### config.mk
export PLATFORM = ihp-sg13g2
export DESIGN_NAME = blinky_sim_core
export DESIGN_NICKNAME = d
export VERILOG_FILES = /design/src/rtl/blinky_pkg.sv /design/src/rtl/blinky_tick_gen.sv /design/src/rtl/blinky_sim_core.sv
export SDC_FILE = /design/constraint.sdc
export NUM_CORES = 1
export LEC_CHECK = 0
export BUFFER_PORTS_ARGS = -buffer_cell sg13g2_buf_2
export CORE_AREA = 20 20 83 86
export DETAILED_ROUTE_END_ITERATION = 6
export DIE_AREA = 0 0 103 106
export GPL_TIMING_DRIVEN = 1
export PLACE_DENSITY = 0.41
export SETUP_SLACK_MARGIN = 0.3
export SYNTH_ARGS = -nofsm -noshare
export SYNTH_HDL_FRONTEND = slang
export SYNTH_SLANG_ARGS = --single-unit
### constraint.sdc
create_clock -name clk_i -period 0.9 [get_ports clk_i]
set_clock_uncertainty 0.05 [all_clocks]
set_input_delay 0.09 -clock clk_i [delete_from_list [all_inputs] [get_ports clk_i]]
set_output_delay 0.09 -clock clk_i [all_outputs]
set_load 0.01 [all_outputs]
### src/rtl/blinky_pkg.sv
// Shared constants and elaboration-time helpers for the simulation-scaled blinker.
package blinky_pkg;

  localparam int unsigned DefaultClkFreqHz     = 200;
  localparam int unsigned DefaultBlinkPeriodMs = 1000;

  // Clocks per LED phase: half of (freq * period_ms / 1000).
  function automatic int unsigned half_cycles(input int unsigned freq, input int unsigned ms);
    return (freq * ms) / 2000;
  endfunction

  function automatic int unsigned cnt_width(input int unsigned n);
    return (n <= 1) ? 1 : $clog2(n);
  endfunction

endpackage

### src/rtl/blinky_tick_gen.sv
// Free-running modulo-HalfCycles counter; tick_o marks the last count of each phase.
module blinky_tick_gen
  import blinky_pkg::*;
#(
  parameter int unsigned HalfCycles = 100
) (
  input  logic clk_i,
  input  logic rst_i,
  output logic tick_o
);

  localparam int unsigned CntW = cnt_width(HalfCycles);
  localparam logic [CntW-1:0] Last = CntW'(HalfCycles - 1);

  if (HalfCycles < 1) begin : g_bad_half
    $error("blinky_tick_gen: HalfCycles must be at least 1");
  end

  logic [CntW-1:0] cnt_q;

  always_ff @(posedge clk_i) begin
    if (rst_i) begin
      cnt_q <= '0;
    end else if (cnt_q == Last) begin
      cnt_q <= '0;
    end else begin
      cnt_q <= cnt_q + CntW'(1);
    end
  end

  // Gated by reset so the toggle flop never sees a tick on a reset edge.
  assign tick_o = !rst_i && (cnt_q == Last);

endmodule

### src/rtl/blinky_sim_core.sv
// LED blinker top: tick generator plus a toggle flop giving a 50% duty square wave.
module blinky_sim_core
  import blinky_pkg::*;
#(
  parameter int unsigned ClkFreqHz     = DefaultClkFreqHz,
  parameter int unsigned BlinkPeriodMs = DefaultBlinkPeriodMs
) (
  input  logic clk_i,
  input  logic rst_i,
  output logic led_o
);

  localparam longint unsigned Product =
    longint'(ClkFreqHz) * longint'(BlinkPeriodMs);
  localparam int unsigned HalfCycles = half_cycles(ClkFreqHz, BlinkPeriodMs);

  if (Product > 64'h0000_0000_FFFF_FFFF) begin : g_bad_product
    $error("blinky_sim_core: ClkFreqHz*BlinkPeriodMs overflows 32 bits");
  end
  if (HalfCycles < 1) begin : g_bad_half
    $error("blinky_sim_core: derived HalfCycles is 0");
  end

  logic tick;
  logic led_q;

  blinky_tick_gen #(
    .HalfCycles(HalfCycles)
  ) u_tick_gen (
    .clk_i (clk_i),
    .rst_i (rst_i),
    .tick_o(tick)
  );

  always_ff @(posedge clk_i) begin
    if (rst_i) begin
      led_q <= 1'b0;
    end else if (tick) begin
      led_q <= ~led_q;
    end
  end

  assign led_o = led_q;

endmodule

==> reports/qor.yml, run 1 <==
drt:
  drc: 0
  wl_per_cell_um: 18.1
  dr_total_vias: 278
  viasPerCell: 5.05
  wl_um: 997
  drt_first_iter_violations: 7
  dr.pass1.iters: 3
  antenna_left: 0
clock_network:
  cts.htree.levels: 1
  clk_latency_ns: 0.16
  cts.clk_slew.worst_paths_ns: 0.05
  clockBufferDepth: 2
  root_buffer: "buf_2"
  cts.sinks: 8
  numCtsBuffers: 3
  cts_tree: "built"
grt:
  grt_start_max_net_pins: 7
  overflow: 0
  antenna_found_initial: 0
  grt_pass1_vias: 274
  grtUsageTotal_pct: 1.51
  grt_pass1_wl_um: 1590
worst_setup_path:
  cp-end-kind: "flip-flop"
  path_class: "reg2reg"
  start_kind: "flip-flop"
  r2r_cells: 4
  required_ns: 0.89
  arrival_ns: 0.84
  cp_max_fo: 4
pwr:
  power.share.switching_pct: 14.9
  clkPwrFrac_pct: 20.9
  p_sw_mw: 0.101
  internal-power_mw: 0.580
  power-per-cell-area_nw_per_um2: 799
  p_leak_nw: 183
  vdd_drop_max_mv: 3.93
  combPwrFrac_pct: 5.4
  p_seq_share_pct: 73.7
timing:
  hold_viol_final: 0
  fin_crit_sh_pct: 94.1
  setup_viol: 0
  drv_slew: 0
  whs_ns: 0.0430
  worst_pin_slew_ns: 0.180
  timing.fmax_mhz: 1180
  fin_tns_setup_ns: 0
  period_minus_slack_ns: 0.847
  rsz0062_at_grt: "yes"
  drv_fanout: 0
  relSlewSlack_pct: 92.8
synth:
  synth_xor_area_share_pct: 8.56
  syn-cell-area_um2: 679
  ys_seq_area_share_pct: 57.8
  synthSimpleGateAreaFrac_pct: 21.7
  synthCells: 37
  yosysWarnings: 1
  postSynthAreaPerCell_um2: 18.3
  yosys_register_bits: 8
  synth_cell_types: 14
  synth_comb_area_leader: "simple AND/OR/NAND/NOR gates"
  synth_mux_area_share_pct: 0
  ys.flop_type: "dfrbpq_1"
  synth_compound_area_share_pct: 9.36
placement:
  io_buffer_count: 2
  gp_congestion: 0.474
  dp_hpwl_um: 689
floorplanning:
  dieHeight_um: 106
  dieArea_um2: 10900
  start_util_pct: 18.0
  design.core.area_um2: 3770
  dieWidth_um: 103
  row_count: 16
  ioPinCount: 3
  nWellTaps: 0
layout:
  n_antenna_cell: 0
  drive_gt1_share_pct: 25.5
  fillers: 275
  nets: 59
  areaGrowthSynthToFinish_pct: 25.7
hold_path:
  holdPathStages: 2
  hold_class: "in2reg"
outcome:
  status: "completed"
run:
  maxCapViolCount: 0
## worst max-delay path, cell delays in order, from the launching register on
cell and delay, ns:
dfrbpq_2 0.21, nand4_1 0.18, o21ai_1 0.15, buf_1 0.12, a21oi_2 0.03
## sequential cells by signal, summed over array words and instances, names as in the netlist
name	cells
led_o	1
u_tick_gen.cnt_q	7
## what timing repair did
action | 4_1_cts | 5_1_grt
hold buffers | 0 | 0
gates resized for setup | 2 | 4
setup buffers | 4 | 2
pin swaps | 5 | 3
gates cloned | 0 | 0
endpoints found under the setup margin | 7 | 8
## cell usage after synthesis (2+ instances only)
cell type | number | area share [%]
a21oi_1 | 3 | 4.0
dfrbpq_1 | 8 | 58
inv_1 | 2 | 1.6
nand2_1 | 2 | 2.1
nand4_1 | 2 | 3.2
nor2_1 | 5 | 5.3
o21ai_1 | 4 | 5.3
or3_1 | 3 | 5.6
xnor2_1 | 2 | 4.3
xor2_1 | 2 | 4.3
## placed cells by master, fill, tap and decap left out
cell	n
nand3b_1	1
and4_1	1
dfrbpq_2	6
nand3_1	1
a21oi_1	2
xor2_1	2
or3_1	3
xnor2_1	2
nand4_1	2
buf_8	1
inv_1	2
o21ai_1	4
a21oi_2	1
tiehi	8
buf_1	4
nand2_1	2
buf_2	6
dfrbpq_1	2
nor2_1	5
## power groups by stage
stage	Sequential, mW	Clock [mW]	Combinational, mW
after floorplan	0.509	0	0.0152
after global placement	0.511	0	0.0207
after detailed placement	0.512	0	0.0205
after CTS	0.500	0.153	0.0291
after global routing	0.502	0.172	0.0414
final	0.502	0.142	0.0368
## path summary, 6_finish.rpt
kind	startpoint	end	slack, ns
min	rst_i	led_o	0.04
max	u_tick_gen.cnt_q[0]	u_tick_gen.cnt_q[6]	0.05
max reg2reg	u_tick_gen.cnt_q[0]	u_tick_gen.cnt_q[6]	0.05
min reg2reg	led_o	led_o	0.28
## cell type report
type / count / area (um^2) / share of cell area (%)
tie: 8 / 58.1 / 6.81
sequential: 8 / 403 / 47.2
multi-input combinational: 26 / 274 / 32.1
clock buffer: 3 / 27.2 / 3.19
timing repair buffer: 8 / 79.8 / 9.36
inverter: 2 / 10.9 / 1.28
## per-layer routing
layer	track usage, %	up-vias	wire, um
Metal1	-	163	-
Metal2	3.17	113	531
Metal3	2.90	2	455
Metal4	0	0	10
Metal5	0	-	0
## cells by family (layout without fill, tap and decap cells)
logic type | after synthesis | count (layout)
flops | 8 | 8
other cells | 1 | 8
compound gates | 7 | 7
buf+inv | 2 | 13
xor+xnor | 4 | 4
simple gates | 15 | 15
## per-stage QoR
stage	area, um^2	instances	power [mW]	utilization, %	worst slack [ns]
floorplan	737	44	0.525	-	0.175
global placement	755	46	0.532	20.0	0.0765
detailed placement	755	46	0.532	20.0	0.0791
CTS	815	53	0.683	21.6	0.0837
global route	853	55	0.715	22.6	-0.00186
finish	853	55	0.681	22.6	0.0532
(Power assumes the default switching activity.)
==> run 2, diff against run 1 <==
Settings changed: CTS_BUF_LIST set to sg13g2_buf_16.
Clock period 0.9 ns to 1 ns, I/O delays scaled along.
==> reports/qor.yml, run 2 (synthesized netlist as in run 1, its figures left out) <==
outcome:
  status: "completed"
layout:
  regMostFlops: "u_tick_gen.cnt_q"
  largest_register_ffs: 7
  finish.instance_area_um2: 947
  drive_gt1_share_pct: 21.4
  areaGrowthSynthToFinish_pct: 39.6
  nets: 60
  fin_util_pct: 25.1
  layout_common_cells: "tiehi (8), buf_1 (6), dfrbpq_2 (6), nor2_1 (5), o21ai_1 (4)"
  n_antenna_cell: 0
  layout_commonest_cell: "tiehi"
  fillers: 271
pwr:
  p_seq_share_pct: 44.3
  power.share.switching_pct: 12.6
  clkPwrFrac_pct: 52.8
  internal-power_mw: 0.898
  power-per-cell-area_nw_per_um2: 1090
  p_leak_nw: 179
  p_sw_mw: 0.130
  combPwrFrac_pct: 2.9
  vdd_drop_max_mv: 6.42
  power_mw: 1.03
clock_network:
  cts.htree.levels: 1
  numCtsBuffers: 3
  cts.clk_slew.worst_paths_ns: 0.02
  holdBufCountCts: 0
  cts.sinks: 8
  clk_latency_ns: 0.12
  cts_tree: "built"
  clockBufferDepth: 2
  root_buffer: "buf_16"
worst_setup_path:
  cp-end-kind: "flip-flop"
  r2r_end: "u_tick_gen.cnt_q[5]"
  r2r_cells: 4
  worst_path_largest_cell_delay_ns: 0.19
  start_kind: "flip-flop"
  arrival_ns: 0.75
  path_delay_family: "simple AND/OR/NAND/NOR gates"
  path_buf_inv: 1
  cp_slowest_cell: "dfrbpq_2"
  rrSetupSlack_ns: 0.19
  required_ns: 0.94
  crit_chain: "buf_2, and4_1, nand3b_1, a21oi_1"
  cp_max_fo: 4
  reg2reg_from: "u_tick_gen.cnt_q[1]"
  path_class: "reg2reg"
timing:
  fin_crit_sh_pct: 80.9
  relSlewSlack_pct: 92.8
  drv_slew: 0
  whs_ns: 0.0959
  fin_tns_setup_ns: 0
  hold_viol_final: 0
  setup_viol: 0
  drv_fanout: 0
  timing.fmax_mhz: 1240
  period_minus_slack_ns: 0.809
  worst_pin_slew_ns: 0.180
  rsz0062_at_grt: "yes"
drt:
  viasPerCell: 5.09
  dr.pass1.iters: 2
  wl_per_cell_um: 18.8
  drt_first_iter_violations: 20
  drc: 0
  dr_total_vias: 285
  wl_um: 1050
  antenna_left: 0
grt:
  grt_pass1_vias: 299
  busiest_layer: "Metal2"
  grt_start_max_net_pins: 7
  antenna_found_initial: 0
  overflow: 0
  grtUsageTotal_pct: 1.61
  grt_pass1_wl_um: 1710
  use_metal2_pct: 3.59
  metal4_usage_pct: 0
  grt_use_metal3_pct: 2.93
run:
  maxCapViolCount: 0
floorplanning:
  row_count: 16
  dieHeight_um: 106
  dieWidth_um: 103
  dieArea_um2: 10900
  nWellTaps: 0
  ioPinCount: 3
  start_util_pct: 18.0
  design.core.area_um2: 3770
placement:
  dp_hpwl_um: 655
  placedInstanceArea_um2: 755
  io_buffer_count: 2
  gp_congestion: 0.489
hold_path:
  hold_start: "rst_i"
  hold_class: "in2reg"
  hold_end: "u_tick_gen.cnt_q[3]"
  holdPathStages: 2
==> run 2: cell types whose count changed in the layout (fill, tap and decap cells not counted), sizes merged <==
cell	delta
buf	+1
==> run 2: how the worst max path moves through the flow <==
stage	startpoint	slack (ns)	end	cells past startpoint
final	u_tick_gen.cnt_q[1]	0.19	u_tick_gen.cnt_q[5]	4
after global routing	u_tick_gen.cnt_q[6]	0.11	led_o	4
after CTS	u_tick_gen.cnt_q[0]	0.20	u_tick_gen.cnt_q[6]	3
after detailed placement	u_tick_gen.cnt_q[6]	0.19	u_tick_gen.cnt_q[5]	3
after global placement	u_tick_gen.cnt_q[1]	0.20	u_tick_gen.cnt_q[6]	3
after floorplan	u_tick_gen.cnt_q[2]	0.27	u_tick_gen.cnt_q[6]	3
==> run 2: stage by stage <==
| stage | setup WS, ns | std cells |
|---|---|---|
| after floorplan | 0.275 | 44 |
| after global placement | 0.203 | 46 |
| after detailed placement | 0.187 | 46 |
| after CTS | 0.202 | 55 |
| after global routing | 0.107 | 56 |
| final | 0.191 | 56 |
==> run 2: layout make-up <==
type                       instances  area (um^2)  area share [%]
sequential                         8          403            42.5
inverter                           2         10.9            1.15
timing repair buffer               9         70.8            7.47
multi-input combinational         26          269            28.4
tie                                8         58.1            6.13
clock buffer                       3          136            14.4
==> run 2: timing repair <==
item | CTS | global route
setup buffers | 6 | 1
gates resized for setup | 2 | 0
setup endpoints to repair | 5 | 6
hold endpoints to repair | 0 | 0
pin swaps | 4 | 5
==> run 2: power by group through the flow <==
| stage | Sequential [mW] | Combinational (mW) | Clock (mW) |
|---|---|---|---|
| final | 0.455 | 0.0301 | 0.543 |
| after global routing | 0.457 | 0.0342 | 0.564 |
| after CTS | 0.455 | 0.0291 | 0.551 |
| after detailed placement | 0.460 | 0.0183 | 0 |
| after global placement | 0.461 | 0.0182 | 0 |
| after floorplan | 0.459 | 0.0137 | 0 |
==> run 2: metal layers <==
metal / vias to the layer above / routed length, um
Metal1: 165 / -
Metal3: 0 / 459
Metal4: 0 / 0
Metal5: - / 0
Metal2: 120 / 593
==> run 3, diff against run 2 <==
Clock period 1 ns to 0.8 ns, I/O delays scaled along.
==> reports/qor.yml, run 3 (synthesized netlist as in run 1, its figures left out) <==
worst_setup_path:
  r2r_end: "u_tick_gen.cnt_q[5]"
  path_class: "reg2reg"
  arrival_ns: 0.78
  crit_chain: "nand4_1, buf_2, o21ai_1, buf_2, a21oi_1"
  path_delay_family: "buffers and inverters"
  cp-end-kind: "flip-flop"
  rrSetupSlack_ns: -0.03
  cp_slowest_cell: "dfrbpq_2"
  start_kind: "flip-flop"
  cp_max_fo: 4
  required_ns: 0.74
  worst_path_largest_cell_delay_ns: 0.19
  startpoint: "u_tick_gen.cnt_q[1]"
  r2r_cells: 5
  path_buf_inv: 2
  crit_top_cell: "buf_2"
  reg2reg_from: "u_tick_gen.cnt_q[1]"
clock_network:
  clockBufferDepth: 2
  cts.clk_slew.worst_paths_ns: 0.02
  cts_tree: "built"
  root_buffer: "buf_16"
  holdBufCountCts: 0
  cts.htree.levels: 1
  numCtsBuffers: 3
  clk_latency_ns: 0.12
  cts.sinks: 8
timing:
  drv_slew: 0
  hold_viol_final: 0
  period_minus_slack_ns: 0.833
  setup_viol: 4
  timing.fmax_mhz: 1200
  fin_tns_setup_ns: -0.115
  layout_setup_ws_ns: -0.0330
  worst_pin_slew_ns: 0.151
  fin_crit_sh_pct: 104
  rsz0062_at_grt: "yes"
  relSlewSlack_pct: 94.0
  drv_fanout: 0
hold_path:
  hold_end: "u_tick_gen.cnt_q[0]"
  hold_start: "rst_i"
  holdPathStages: 2
  hold_class: "in2reg"
layout:
  n_antenna_cell: 0
  areaGrowthSynthToFinish_pct: 48.4
  largest_register_ffs: 7
  regMostFlops: "u_tick_gen.cnt_q"
  fin_util_pct: 26.7
  layout_commonest_cell: "tiehi"
  layout_common_cells: "tiehi (8), dfrbpq_2 (7), buf_1 (7), buf_2 (6), nor2_1 (5)"
  nets: 65
  drive_gt1_share_pct: 27.9
placement:
  dp_hpwl_um: 733
  dp_slack_ns: -0.0605
  io_buffer_count: 2
  gp_congestion: 0.474
drt:
  drc: 0
  antenna_left: 0
  dr_total_vias: 297
  dr.pass1.iters: 2
  drt_first_iter_violations: 10
  wl_per_cell_um: 17.2
  viasPerCell: 4.87
  wl_um: 1050
grt:
  grt_pass1_wl_um: 1810
  grtUsageTotal_pct: 1.69
  antenna_found_initial: 0
  grt_start_max_net_pins: 7
  overflow: 0
  grt_pass1_vias: 325
pwr:
  vdd_drop_max_mv: 6.45
  p_leak_nw: 176
  power_mw: 1.29
  power-per-cell-area_nw_per_um2: 1280
floorplanning:
  ioPinCount: 3
  start_util_pct: 18.0
  row_count: 16
  dieHeight_um: 106
  dieArea_um2: 10900
  design.core.area_um2: 3770
  nWellTaps: 0
  dieWidth_um: 103
run:
  maxCapViolCount: 0
outcome:
  violations: "setup timing"
  status: "finished, violations left"
## run 3: changes by cell type in the layout (fill, tap and decap cells not counted), sizes merged
cell,delta
buf,+5
## run 3: routing by layer
layer,GRT usage (%),wire [um]
Metal2,4.05,623
Metal5,0,0
Metal4,0,2
Metal3,2.86,426
## run 3: where the power goes
| group | switching, mW | total [mW] | internal, mW |
|---|---|---|---|
| logic | 0.0202 | 0.0378 | 0.0176 |
| clock network | 0.134 | 0.679 | 0.544 |
| registers | 0.00695 | 0.569 | 0.562 |
| total | 0.162 | 1.29 | 1.12 |
## run 3: final cells by class
type,count,area (um^2)
clock buffers,3,136
inverters,2,10.9
flip-flops and latches,8,405
multi-input cells,26,269
repair buffers,14,129
fillers,273,2770
tie cells,8,58.1
## run 3: worst max path at each step
stage	endpoint	slack, ns	cells after the start
after floorplan	u_tick_gen.cnt_q[6]	0.07	3
after global placement	u_tick_gen.cnt_q[5]	-0.04	3
after detailed placement	u_tick_gen.cnt_q[5]	-0.06	3
after CTS	u_tick_gen.cnt_q[6]	-0.03	3
after global routing	u_tick_gen.cnt_q[6]	-0.10	5
final	u_tick_gen.cnt_q[5]	-0.03	5
## run 3: what timing repair did
action,CTS,global route
pin swaps,6,5
resized for setup,3,4
setup buffers,5,3
setup endpoints to repair,9,9
## run 3: per-stage QoR
step / instance area, um^2 / instances / hold slack, ns
floorplan: 737 / 44 / 0.0827
global placement: 784 / 50 / 0.199
finish: 1010 / 61 / 0.0707
CTS: 962 / 58 / 0.0690
global route: 1010 / 61 / 0.0871
detailed placement: 784 / 50 / 0.197
